===== config.mk =====
export PLATFORM = asap7
export DESIGN_NAME = cordic_iter_ctrl
export DESIGN_NICKNAME = d
export VERILOG_FILES = /design/src/rtl/cordic_iter_ctrl.sv
export SDC_FILE = /design/constraint.sdc
export NUM_CORES = 1
export LEC_CHECK = 0
export BUFFER_PORTS_ARGS = -buffer_cell BUFx3_ASAP7_75t_R
export CORE_MARGIN = 0.75
export CORE_UTILIZATION = 45
export CORNER = TC
export CTS_CLUSTER_SIZE = 14
export DETAILED_ROUTE_END_ITERATION = 7
export HOLD_SLACK_MARGIN = 6.0
export PLACE_DENSITY = 0.8
export SYNTH_ARGS = -nofsm -noshare
export SYNTH_HDL_FRONTEND = slang
export SYNTH_SLANG_ARGS = --single-unit

===== constraint.sdc =====
# times in ps, capacitances in fF
create_clock -name clk -period 420 [get_ports clk]
set_input_delay 84 -clock clk [delete_from_list [all_inputs] [get_ports clk]]
set_output_delay 84 -clock clk [all_outputs]
set_load 10 [all_outputs]

===== src/rtl/cordic_iter_ctrl.sv =====
// Rotation-mode CORDIC iteration controller: quadrant pre-rotation, x/y/z working
// registers, per-iteration operand generation for the ALU stage and result capture.
module cordic_iter_ctrl #(
    parameter int DW     = 16,
    parameter int N_ITER = 16
) (
    input  logic          clk,
    input  logic          rst_n,
    input  logic          start,
    input  logic [DW-1:0] x_in,
    input  logic [DW-1:0] y_in,
    input  logic [DW-1:0] z_in,
    output logic          busy,
    output logic          done,
    output logic [DW-1:0] x_res,
    output logic [DW-1:0] y_res,
    output logic [DW-1:0] z_res,
    output logic [DW-1:0] alu_x_init,
    output logic [DW-1:0] alu_y_init,
    output logic [DW-1:0] alu_x_shift,
    output logic [DW-1:0] alu_y_shift,
    output logic          alu_d_i,
    output logic [DW-1:0] alu_angle,
    output logic [DW-1:0] alu_delta_angle,
    input  logic [DW-1:0] alu_x_out,
    input  logic [DW-1:0] alu_y_out,
    input  logic [DW-1:0] alu_angle_out
);

    // start is a request pulse honoured only in IDLE (never queued); done is a
    // one-cycle pulse and x_res/y_res/z_res hold their value until the next done.
    typedef enum logic [1:0] {S_IDLE, S_PRE, S_ITER, S_DONE} state_t;

    localparam logic [DW-1:0] QTR_POS  = 16'h4000;
    localparam logic [DW-1:0] QTR_NEG  = 16'hC000;
    localparam logic [DW-1:0] MIN_VAL  = 16'h8000;
    localparam logic [DW-1:0] MAX_VAL  = 16'h7FFF;
    localparam logic [3:0]    LAST_IDX = 4'(N_ITER - 1);

    state_t        state_q;
    logic [3:0]    i_q;
    logic [DW-1:0] x_q, y_q, z_q;
    logic [DW-1:0] x_res_q, y_res_q, z_res_q;
    logic          busy_q, done_q;
    logic          in_iter;

    function automatic logic [DW-1:0] neg_sat(input logic [DW-1:0] v);
        return (v == MIN_VAL) ? MAX_VAL : ({DW{1'b0}} - v);
    endfunction

    function automatic logic [DW-1:0] atan_lut(input logic [3:0] idx);
        case (idx)
            4'd0:    return 16'h2000;
            4'd1:    return 16'h12E4;
            4'd2:    return 16'h09FB;
            4'd3:    return 16'h0511;
            4'd4:    return 16'h028B;
            4'd5:    return 16'h0146;
            4'd6:    return 16'h00A3;
            4'd7:    return 16'h0051;
            4'd8:    return 16'h0029;
            4'd9:    return 16'h0014;
            4'd10:   return 16'h000A;
            4'd11:   return 16'h0005;
            4'd12:   return 16'h0003;
            4'd13:   return 16'h0001;
            4'd14:   return 16'h0001;
            default: return 16'h0000;
        endcase
    endfunction

    always_ff @(posedge clk or negedge rst_n) begin
        if (!rst_n) begin
            state_q <= S_IDLE;
            i_q     <= 4'd0;
            x_q     <= '0;
            y_q     <= '0;
            z_q     <= '0;
            x_res_q <= '0;
            y_res_q <= '0;
            z_res_q <= '0;
            busy_q  <= 1'b0;
            done_q  <= 1'b0;
        end else begin
            done_q <= 1'b0;
            case (state_q)
                S_IDLE: begin
                    if (start) begin
                        x_q     <= x_in;
                        y_q     <= y_in;
                        z_q     <= z_in;
                        busy_q  <= 1'b1;
                        state_q <= S_PRE;
                    end
                end
                S_PRE: begin
                    // Fold |angle| > 90 deg into the convergence range with an exact quarter turn.
                    if ($signed(z_q) > $signed(QTR_POS)) begin
                        x_q <= neg_sat(y_q);
                        y_q <= x_q;
                        z_q <= z_q - QTR_POS;
                    end else if ($signed(z_q) < $signed(QTR_NEG)) begin
                        x_q <= y_q;
                        y_q <= neg_sat(x_q);
                        z_q <= z_q + QTR_POS;
                    end
                    i_q     <= 4'd0;
                    state_q <= S_ITER;
                end
                S_ITER: begin
                    x_q <= alu_x_out;
                    y_q <= alu_y_out;
                    z_q <= alu_angle_out;
                    i_q <= i_q + 4'd1;
                    if (i_q == LAST_IDX) begin
                        x_res_q <= alu_x_out;
                        y_res_q <= alu_y_out;
                        z_res_q <= alu_angle_out;
                        busy_q  <= 1'b0;
                        done_q  <= 1'b1;
                        state_q <= S_DONE;
                    end
                end
                S_DONE:  state_q <= S_IDLE;
                default: state_q <= S_IDLE;
            endcase
        end
    end

    // Direction and arctangent are only meaningful while iterating; outside ITER they
    // read as zero so the whole ALU operand bus is quiet after reset.
    assign in_iter         = (state_q == S_ITER);
    assign alu_x_init      = x_q;
    assign alu_y_init      = y_q;
    assign alu_angle       = z_q;
    assign alu_x_shift     = $signed(x_q) >>> i_q;
    assign alu_y_shift     = $signed(y_q) >>> i_q;
    assign alu_d_i         = in_iter & ~z_q[DW-1];
    assign alu_delta_angle = in_iter ? atan_lut(i_q) : '0;

    assign busy  = busy_q;
    assign done  = done_q;
    assign x_res = x_res_q;
    assign y_res = y_res_q;
    assign z_res = z_res_q;

endmodule


==> metrics.yaml, run 1 <==
clock_latency_ps: 70
power.density_cell_area_nw_per_um2: 22000
area_taken_by_multi_input_logic_gates_um2: 70.9
first_global_vias: 9902
drt.antenna.violating_nets: 0
start_kind: "flip-flop"
critical-path-slowest-cell: "DFFASRHQNx1"
final_period_minus_worst_setup_slack_ps: 458
worstSetupEndpointType: "output pin"
layout-drive-gt1-share_pct: 38.1
finalClockSkew_ps: 6.73
power_frac_comb_pct: 80.3
final_core_util_pct: 57.3
cts_buffers: 9
cts_tree: "done"
die_height_um: 18.1
route.vias.total: 11144
layout-area-overhead-vs-synth_pct: 26.0
setup_viol: 30
htree_num_levels: 3
yosys_register_bits: 104
core_region_area_um2: 272
grt.overflow.total: 0
drv.max_cap_violation_count: 0
finalHoldViolCount: 0
worst_setup_hold_path_clk_slew_ps: 33
final_design_area_no_fill_um2: 156
smallest_hold_slack_ps: 24.3
worstPathMaxFanout: 8
power.net_switching_mw: 1.85
cp-startpoint: "i_q[1]"
placed_area_um2: 149
register_area_share_after_synthesis_pct: 31.9
run_status: "finished, violations left"
first_pass_drt_iterations: 4
swShare_pct: 53.9
post_synthesis_cell_area_um2: 124
filler_cell_count: 1442
postLayoutSetupSlackWorst_ps: -38.0
cts-root-to-sink-buffers: 2
critical_path_required_ps: 336
yosys_warnings: 1
ctsRootBufferMaster: "BUFx4"
critPathKind: "flip-flop to output pin"
finalWirelength_um: 3460
seq_power_share_pct: 15.0
unrepaired_setup_endpoints_after_global_routing: "true"
die_area_um2: 327
internal_mw: 1.58
netlist_instances: 1025
peakVddDrop_mv: 25.0
fmax_mhz: 2180
total_leakage_power_nw: 123
gp_congestion: 0.587
layout.area.seq_um2: 39.4
cpPeakStageDelay_ps: 66
final-max-slew-violation-count: 0
nets: 1427
largest_net_degree_at_the_start_of_global_routing: 56
worst_slew_margin_rel_pct: 40.8
routed_via_density: 7.66
dp.final_hpwl_um: 2570
layout_worst_path_cycle_share_pct: 109
diodes: 0
global_route_wire_length_before_repair_um: 5180
die_width_um: 18.1
cp.arrival_ps: 374
rows: 61
r2r_start: "state_q[0]"
groute.usage.overall_pct: 12.4
worstMarginPinSlew_ps: 189
floorplan.io_pins: 246
hold_path.class: "input port to async pin"
clock-sinks: 104
cts.hold.buffers_added: 0
avgSynthCellArea_um2: 0.121
numPortBuffers: 243
worstPathCellList: "BUFx3 > BUFx6f > BUFx16f > OA211x2 > AO21x1 > OR2x2 > OA211x2 > AO21x1 > BUFx6f"
post_synth_num_cell_types: 38
drt_first_iter_violations: 385
failing_checks: "setup timing"
post-route-drc-count: 0
dp_worst_setup_slack_ps: 23.3
p_clk_share_pct: 4.7
initial_core_util_pct: 45.5
routedWlPerCell_um: 2.38
layer usage:
layer | routed length [µm] | GRT usage [%]
M7 | 0 | 0
M6 | 0 | 0
M4 | 504 | 3.56
M2 | 1200 | 30.4
M3 | 1620 | 23.9
M5 | 144 | 3.30
cells in the mapped netlist, drive strengths merged:
cell type | instances | area, µm²
OR4 | 3 | 0.306
AND2 | 41 | 3.59
INV | 110 | 4.84
XNOR2 | 9 | 1.44
BUF | 114 | 8.84
AO221 | 15 | 2.19
OR2 | 16 | 1.40
OA22 | 7 | 1.02
XOR2 | 1 | 0.160
OAI21 | 26 | 3.03
AO32 | 10 | 1.17
OAI22 | 3 | 0.437
OA211 | 52 | 6.07
AO22 | 16 | 2.10
DFFASRHQN | 104 | 39.4
AND5 | 6 | 1.22
AND3 | 32 | 2.92
NOR2 | 76 | 6.65
OA31 | 1 | 0.219
AO21 | 172 | 15.0
TIEHI | 1 | 0.0437
AOI221 | 2 | 0.408
AOI21 | 9 | 1.05
AOI211 | 5 | 0.875
NAND2 | 48 | 4.32
OA21 | 45 | 4.59
AND4 | 22 | 2.29
AOI22 | 21 | 3.06
OR3 | 57 | 4.99
TIELO | 1 | 0.0437
state kept, by name, summed over array words and instances (netlist names):
name	cells
alu_x_init	16
i_q	4
alu_y_init	16
alu_angle	16
state_q	2
y_res	16
busy	1
z_res	16
x_res	16
done	1
metrics by stage:
stage	std cells	TNS (ps)	total power, mW
floorplan	1129	0	2.60
global placement	1423	0	3.06
detailed placement	1423	0	3.07
CTS	1452	-852	3.40
global route	1454	-1243	3.52
finish	1454	-930	3.43
worst max-delay path: cells and delay by family (launching register included):
kind / cells / cell delay (ps)
simple gates: 1 / 23
compound gates: 4 / 117
buf+inv: 4 / 97
flops: 1 / 66
power groups by stage:
stage,Sequential (mW),Clock (mW),Combinational (mW)
finish,0.515,0.160,2.76
global route,0.521,0.170,2.83
CTS,0.512,0.161,2.73
detailed placement,0.517,0,2.56
global placement,0.516,0,2.54
floorplan,0.450,0,2.15
final timing paths:
path	end	slack (ps)	cells past startpoint
max	alu_x_shift[5]	-38	9
min	z_res[10]	24	1
max reg2reg	alu_x_init[5]	15	6
min reg2reg	alu_y_init[14]	63	1
max in group asynchronous	alu_y_init[0]	260	2
min in group clk	x_res[3]	29	2
cell usage in the layout, fill, tap and decap left out, drive strengths merged, types with 6 or more instances in the layout:
cell type  count
OR2           16
BUF          312
AO22          16
OA21          45
AOI22         21
OAI21         26
AND4          22
AO32          10
NAND2         48
OA211         52
AND3          32
NOR2          76
OR3           57
DFFASRHQN    104
TIEHI        104
OA22           7
INV          114
AND5           6
AO21         172
AO221         15
AND2          41
XNOR2          9
AOI21          9
kinds of logic after synthesis:
group | Yosys count | share of synthesized area [%]
simple gates | 301 | 22.4
flops | 104 | 31.9
buf+inv | 224 | 11.1
compound gates | 384 | 33.3
other cells | 2 | 0.0707
xor+xnor | 10 | 1.30
area by class of cell:
class	count	share of cell area, %
Inverter	110	3.13
Clock inverter	5	0.458
Timing Repair Buffer	302	19.6
Tap cell	122	2.28
Tie cell	106	2.98
Multi-Input combinational cell	695	45.5
Sequential cell	104	25.3
Clock buffer	10	0.702
what timing repair did:
| action | 4_1_cts | 5_1_grt |
|---|---|---|
| endpoints found under the setup margin | 34 | 38 |
| setup buffers | 7 | 2 |
| gates cloned | 7 | 0 |
| resized for setup | 72 | 11 |
| pin swaps | 4 | 1 |
(Power assumes the default switching activity.)
==> run 2, diff against run 1 <==
--- a/config.mk
+++ b/config.mk
@@ -5,6 +5,7 @@
 export SDC_FILE = /design/constraint.sdc
 export NUM_CORES = 1
 export LEC_CHECK = 0
+export ABC_AREA = 1
 export BUFFER_PORTS_ARGS = -buffer_cell BUFx3_ASAP7_75t_R
 export CORE_MARGIN = 0.75
 export CORE_UTILIZATION = 45
==> run 2 against run 1 <==
The flow still finishes with violations (setup timing). Sequential power shrank 13%. Via count shrank 3.6%. Highest routed layer unchanged. Clock skew shrank 0.28 ps. Synthesized cell count grew 3.9%. Design area grew 3.6%. Fmax grew 7.1%. Largest power group unchanged. Worst setup slack gained 30 ps.
==> metrics.yaml, run 2 <==
reg2reg_slack_ps: 71  # +56 ps
cp.arrival_ps: 344  # -30 ps
drt_first_iter_violations: 206  # -46%
largest_net_degree_at_the_start_of_global_routing: 53  # -5.4%
worstSetupEndpointType: "output pin"
nets: 1482  # +3.9%
final_design_area_no_fill_um2: 161  # +3.6%
layout-area-overhead-vs-synth_pct: 24.3
core_region_area_um2: 284  # +4.3%
finalHoldViolCount: 0  # unchanged
clock-sinks: 104  # unchanged
netlist.area_leader.share_pct: 30.3  # -1.5 points
finalWirelength_um: 3270  # -5.6%
count_leader_synth: "NOR2x1"
layout_worst_path_cycle_share_pct: 102  # -7.2 points
floorplan.io_pins: 246  # unchanged
synthTopCellsByCount: "NOR2x1, AO21x1, INVx1"
peakVddDrop_mv: 6.76  # -73%
clock_latency_ps: 70  # about the same
dp.cells: 1481  # +4.1%
smallest_hold_slack_ps: 23.7  # -0.567 ps
yosys_register_bits: 104  # unchanged
swShare_pct: 57.9  # +4.1 points
post_synth_num_cell_types: 36  # -5.3%
most_used_cells_in_the_layout_excluding_fill_and_tap_cells: "BUFx3, NOR2x1, AO21x1, INVx1"
dp.final_hpwl_um: 2580  # +0.39%
seq_power_share_pct: 13.0  # -2.0 points
cpLargestDelayFamily: "compound AO/OA/AOI/OAI gates"
numPortBuffers: 243  # unchanged
die_area_um2: 342  # +4.6%
final-max-slew-violation-count: 0  # unchanged
run_status: "finished, violations left"
avgSynthCellArea_um2: 0.122  # +1.1%
async_reset_ff_share_pct: 100  # unchanged
htree_num_levels: 3  # unchanged
start_kind: "flip-flop"
crit-reg2reg-capture: "alu_y_init[11]"
cts_tree: "done"
netlist_instances: 1065  # +3.9%
ctsRootBufferMaster: "BUFx4"
routed_via_density: 7.10  # -7.3%
worst_slew_margin_rel_pct: 38.5  # -2.3 points
final_period_minus_worst_setup_slack_ps: 428  # -30.4 ps
post-route-drc-count: 0  # unchanged
crit_path_frequent_cell: "AO21x1"
groute.usage.overall_pct: 11.4  # -1.0 points
route.vias.total: 10740  # -3.6%
cts.hold.buffers_added: 0  # unchanged
mostFrequentLayoutCell: "BUFx3"
synth.area.top_cells: "DFFASRHQNx1, NOR2x1, AO21x1, AOI21x1, AO22x1"
dp_worst_setup_slack_ps: 41.9  # +18.6 ps
worstPathMaxFanout: 14  # +6
routedWlPerCell_um: 2.16  # -9.2%
cts-root-to-sink-buffers: 2  # unchanged
timing.setup.tns_ps: -50.9  # +879 ps
finalPower_mw: 3.45  # +0.51%
failing_checks: "setup timing"
die_height_um: 18.5  # +2.3%
postLayoutSetupSlackWorst_ps: -7.63  # +30.4 ps
drv.max_cap_violation_count: 0  # unchanged
placed_area_um2: 155  # +4.4%
fmax_mhz: 2340  # +7.1%
top_ff_cell_synth: "DFFASRHQNx1"
die_width_um: 18.5  # +2.3%
power.net_switching_mw: 2.00  # +8.1%
hold_path.class: "input port to async pin"
first_pass_drt_iterations: 4  # unchanged
p_clk_share_pct: 5.0  # +0.3 points
cpPeakStageDelay_ps: 65  # about the same
grt.overflow.total: 0  # unchanged
global_route_wire_length_before_repair_um: 5030  # -2.9%
final_core_util_pct: 56.9  # -0.37 points
critical_path_required_ps: 336  # about the same
gp_congestion: 0.594  # +1.3%
ff2ff_path_depth: 10  # +4
worst_setup_hold_path_clk_slew_ps: 32  # about the same
layout-drive-gt1-share_pct: 33.4  # -4.7 points
worstMarginPinSlew_ps: 197  # +7.20 ps
finalClockSkew_ps: 6.45  # -0.276 ps
critical-path-slowest-cell: "DFFASRHQNx1"
total_leakage_power_nw: 127  # +3.6%
rows: 62  # +1.6%
diodes: 0  # unchanged
worstPathCellList: "BUFx6f > BUFx12f > NOR2x1 > AO21x1 > NOR2x1 > AO21x1 > AO21x1 > OAI22x1 > BUFx6f"
power.density_cell_area_nw_per_um2: 21400  # -3.0%
unrepaired_setup_endpoints_after_global_routing: "true"
r2r_start: "alu_angle[15]"
power_frac_comb_pct: 82.1  # +1.8 points
internal_mw: 1.45  # -8.3%
cts_buffers: 9  # unchanged
drt.antenna.violating_nets: 0  # unchanged
final_cells: 1512  # +4.0%
first_global_vias: 9681  # -2.2%
synth_top_cell_by_area: "DFFASRHQNx1"
setup_viol: 13  # -57%
post_synthesis_cell_area_um2: 130  # +5.0%
register_area_share_after_synthesis_pct: 30.3  # -1.5 points
critPathKind: "flip-flop to output pin"
initial_core_util_pct: 45.8  # +0.32 points
worst-path-buf-inv: 3  # -1
yosys_warnings: 1  # unchanged
==> run 2: cell count changes after synthesis, sizes merged, moves of 36 or more <==
cell / delta
NOR2: +130
OA211: -44
AOI21: +71
OR3: -53
AO21: -36
AO22: +36
==> run 2: cell type report <==
| cell class | instances | area (µm²) |
|---|---|---|
| Clock buffer | 12 | 1.40 |
| Multi-Input combinational cell | 743 | 77.9 |
| Fill cell | 1523 | 122 |
| Tap cell | 124 | 3.62 |
| Sequential cell | 104 | 39.4 |
| Clock inverter | 4 | 0.408 |
| Timing Repair Buffer | 291 | 28.2 |
| Tie cell | 106 | 4.64 |
| Inverter | 128 | 5.83 |
==> run 2: worst reg2reg max path: cells and delay by family (launching register included) <==
| family | cells | stage delay, ps |
|---|---|---|
| AO/OA/AOI/OAI | 3 | 63 |
| buffers and inverters | 2 | 63 |
| flip-flops | 1 | 88 |
| AND/OR/NAND/NOR | 5 | 118 |
==> run 2: layer usage <==
metal | wire [µm] | track usage, % | part of all wire [%]
M2 | 1250 | 27.9 | 38
M3 | 1490 | 21.4 | 46
M4 | 416 | 4.04 | 13
M5 | 112 | 2.71 | 3.4
M6 | 0 | 0 | 0
M7 | 0 | 0 | 0
==> run 2: how the worst max path moves through the flow <==
stage                        start         endpoint  slack (ps)  cells after the start
CTS                         i_q[0]   alu_y_shift[0]          -4                      9
floorplan           alu_y_init[10]  alu_y_shift[10]          33                      6
global route                i_q[0]   alu_x_shift[1]         -19                      9
global placement            i_q[0]   alu_y_shift[8]          46                      9
finish                      i_q[0]   alu_x_shift[1]          -8                      9
detailed placement          i_q[0]   alu_y_shift[1]          42                      8
==> run 2: cells by family after synthesis <==
family / share of synthesized area, %
AO/OA/AOI/OAI: 30.3
XOR/XNOR: 2.96
buffers and inverters: 10.0
flip-flops: 30.3
other: 0.0673
AND/OR/NAND/NOR: 26.3
==> run 2: power groups by stage <==
stage	clock, mW	sequential (mW)	combinational (mW)
5_1_grt	0.181	0.453	2.92
3_5_place_dp	0	0.468	2.63
4_1_cts	0.173	0.446	2.76
3_3_place_gp	0	0.466	2.62
6_report	0.171	0.447	2.83
2_1_floorplan	0	0.419	2.23
==> run 2: what timing repair did <==
action / 4_1_cts / 5_1_grt
resized for setup: 54 / 34
setup endpoints to repair: 34 / 32
pin swaps: 0 / 4
cloned: 3 / 0
endpoints found under the hold margin: 0 / 0
setup buffers: 8 / 4
==> run 3, diff against run 2 <==
--- a/config.mk
+++ b/config.mk
@@ -8,12 +8,12 @@
 export ABC_AREA = 1
 export BUFFER_PORTS_ARGS = -buffer_cell BUFx3_ASAP7_75t_R
 export CORE_MARGIN = 0.75
-export CORE_UTILIZATION = 45
+export CORE_UTILIZATION = 34
 export CORNER = TC
 export CTS_CLUSTER_SIZE = 14
 export DETAILED_ROUTE_END_ITERATION = 7
 export HOLD_SLACK_MARGIN = 6.0
-export PLACE_DENSITY = 0.8
+export PLACE_DENSITY = 0.66
 export SYNTH_ARGS = -nofsm -noshare
 export SYNTH_HDL_FRONTEND = slang
 export SYNTH_SLANG_ARGS = --single-unit
==> run 3 against run 2 <==
The flow still finishes with violations (setup timing). Largest cell class unchanged. Design area rose by 0.22%. Clock power barely moved. Cell count increased by 0.99%. Sequential share of layout area is 0.053 points lower. Fmax is 1.2% lower.
==> metrics.yaml, run 3 (same netlist as run 2, synthesis figures left out) <==
smallest_hold_slack_ps: 28.4  # +4.70 ps
dp.final_hpwl_um: 2750  # +6.5%
final_design_area_no_fill_um2: 162  # +0.22%
cts_buffers: 9  # unchanged
wl_m3_um: 1540  # +3.6%
most_used_cells_in_the_layout_excluding_fill_and_tap_cells: "BUFx3, NOR2x1, AO21x1, INVx1"
groute.usage.overall_pct: 9.51  # -1.9 points
postLayoutSetupSlackWorst_ps: -12.6  # -4.99 ps
ctsRootBufferMaster: "BUFx4"
dp_worst_setup_slack_ps: 44.3  # +2.45 ps
cts.hold.buffers_added: 0  # unchanged
ff2ff_path_depth: 9  # -1
drt_first_iter_violations: 174  # -16%
htree_num_levels: 3  # unchanged
die_height_um: 21.0  # +14%
largest_net_degree_at_the_start_of_global_routing: 49  # -7.5%
finalClockSkew_ps: 6.00  # -0.449 ps
routed_via_density: 6.93  # -2.4%
grt.overflow.total: 0  # unchanged
crit_path_frequent_cell: "AO21x1"
floorplan.io_pins: 246  # unchanged
unrepaired_setup_endpoints_after_global_routing: "true"
critical-path-slowest-cell: "DFFASRHQNx1"
cp-startpoint: "i_q[0]"
reg2reg_slack_ps: 58  # -12 ps
layout_worst_path_cycle_share_pct: 103  # +1.2 points
power.density_cell_area_nw_per_um2: 21300  # about the same
placed_area_um2: 156  # +0.21%
run_status: "finished, violations left"
finalHoldViolCount: 0  # unchanged
final-max-slew-violation-count: 0  # unchanged
peakVddDrop_mv: 10.8  # +60%
clock_latency_ps: 70  # about the same
gp_congestion: 0.580  # -2.4%
critPathKind: "flip-flop to output pin"
worstPathMaxFanout: 7  # -7
first_pass_drt_iterations: 4  # unchanged
cts-root-to-sink-buffers: 2  # unchanged
detailroute.wirelength.m4_um: 423  # +1.7%
finalWirelength_um: 3510  # +7.5%
setup_viol: 21  # +8
worst-path-buf-inv: 3  # unchanged
clock-sinks: 104  # unchanged
die_area_um2: 443  # +30%
start_kind: "flip-flop"
worstPathCellList: "BUFx6f > BUFx4f > NOR2x1 > AO21x1 > NOR2x1 > AO21x1 > AO21x1 > OAI21x1 > BUFx6f"
initial_core_util_pct: 34.3  # -11 points
hold_start: "alu_y_out[10]"
worstMarginPinSlew_ps: 211  # +13.9 ps
hold_path_end: "y_res[10]"
worstSetupEndpointType: "output pin"
total_leakage_power_nw: 127  # -0.20%
diodes: 0  # unchanged
r2r_start: "alu_angle[15]"
hold_path_stages: 2
numPortBuffers: 243  # unchanged
nets: 1478  # -0.27%
critical_path_required_ps: 336  # about the same
global_route_wire_length_before_repair_um: 5250  # +4.5%
rows: 72  # +16%
cpLargestDelayFamily: "compound AO/OA/AOI/OAI gates"
drt.antenna.violating_nets: 0  # unchanged
routedWlPerCell_um: 2.30  # +6.5%
hold_path.class: "input port to flip-flop"
routedLengthm2_um: 1440  # +15%
worst_setup_hold_path_clk_slew_ps: 34  # +2 ps
final_core_util_pct: 42.7  # -14 points
route.vias.total: 10589  # -1.4%
cp.arrival_ps: 349  # +5 ps
mostFrequentLayoutCell: "BUFx3"
layout-drive-gt1-share_pct: 32.8  # -0.53 points
drv.max_cap_violation_count: 0  # unchanged
fmax_mhz: 2310  # -1.2%
cpPeakStageDelay_ps: 65  # about the same
crit-reg2reg-capture: "alu_y_init[3]"
core_region_area_um2: 379  # +34%
cts_tree: "done"
first_global_vias: 9523  # -1.6%
failing_checks: "setup timing"
die_width_um: 21.0  # +14%
final_period_minus_worst_setup_slack_ps: 433  # +4.99 ps
worst_slew_margin_rel_pct: 34.2  # -4.4 points
filler_cell_count: 1943  # +28%
post-route-drc-count: 0  # unchanged
layout-area-overhead-vs-synth_pct: 24.6
## run 3: cell count changes in the layout (fill, tap and decap cells not counted), sizes merged
cell,change
INV,-1
BUF,-4
## run 3: worst max-delay path by stage
stage	end	slack, ps	depth (start not counted)
2_1_floorplan	alu_y_shift[10]	33	6
6_report	alu_x_shift[9]	-13	9
4_1_cts	alu_y_shift[10]	-10	9
3_3_place_gp	alu_y_shift[9]	50	8
3_5_place_dp	alu_y_shift[8]	44	9
5_1_grt	alu_y_shift[10]	-29	9
## run 3: where the power goes
part           total, mW  internal (mW)  leakage, nW  switching (mW)
registers          0.451          0.347         16.5           0.104
logic               2.83           1.03          108            1.80
clock network      0.173         0.0688         2.22           0.104
## run 3: cell type report
cell class              instances  area (µm²)  area share [%]
clock buffers                  12        1.47           0.910
clock inverters                 3       0.292           0.180
inverters                     128        5.86            3.62
multi-input cells             743        77.9            48.1
flip-flops and latches        104        39.4            24.4
well taps                     144        4.20            2.59
tie cells                     106        4.64            2.86
repair buffers                287        28.1            17.3
## run 3: worst register-to-register path, stage by stage, from the launching register on
cell	delay, ps
DFFASRHQNx1	87
INVx4	18
NOR2x2	12
NAND2x1	15
NOR2x1	15
AOI21x1	24
BUFx3	81
AND2x2	61
OAI21x1	13
AOI21x1	17
## run 3: through the flow
stage | total power [mW] | TNS, ps | std cells
floorplan | 2.65 | 0 | 1169
global placement | 3.11 | 0 | 1498
detailed placement | 3.12 | 0 | 1498
CTS | 3.41 | -129 | 1521
global route | 3.57 | -593 | 1527
finish | 3.45 | -123 | 1527
## run 3: repair_timing
item                                    4_1_cts  5_1_grt
endpoints found under the setup margin       34       36
pin swaps                                     0        0
cloned                                        3        0
setup buffers                                 5        6
gates resized for setup                      66       25
## run 3: metal layers
metal / vias to the layer above / share of wire, % / track usage (%)
M1: 3984 / - / -
M4: 124 / 12 / 3.63
M6: 2 / 0 / 0
M2: 5756 / 41 / 23.8
M5: 2 / 3.0 / 2.01
M3: 721 / 44 / 17.3
M7: - / 0.11 / 0
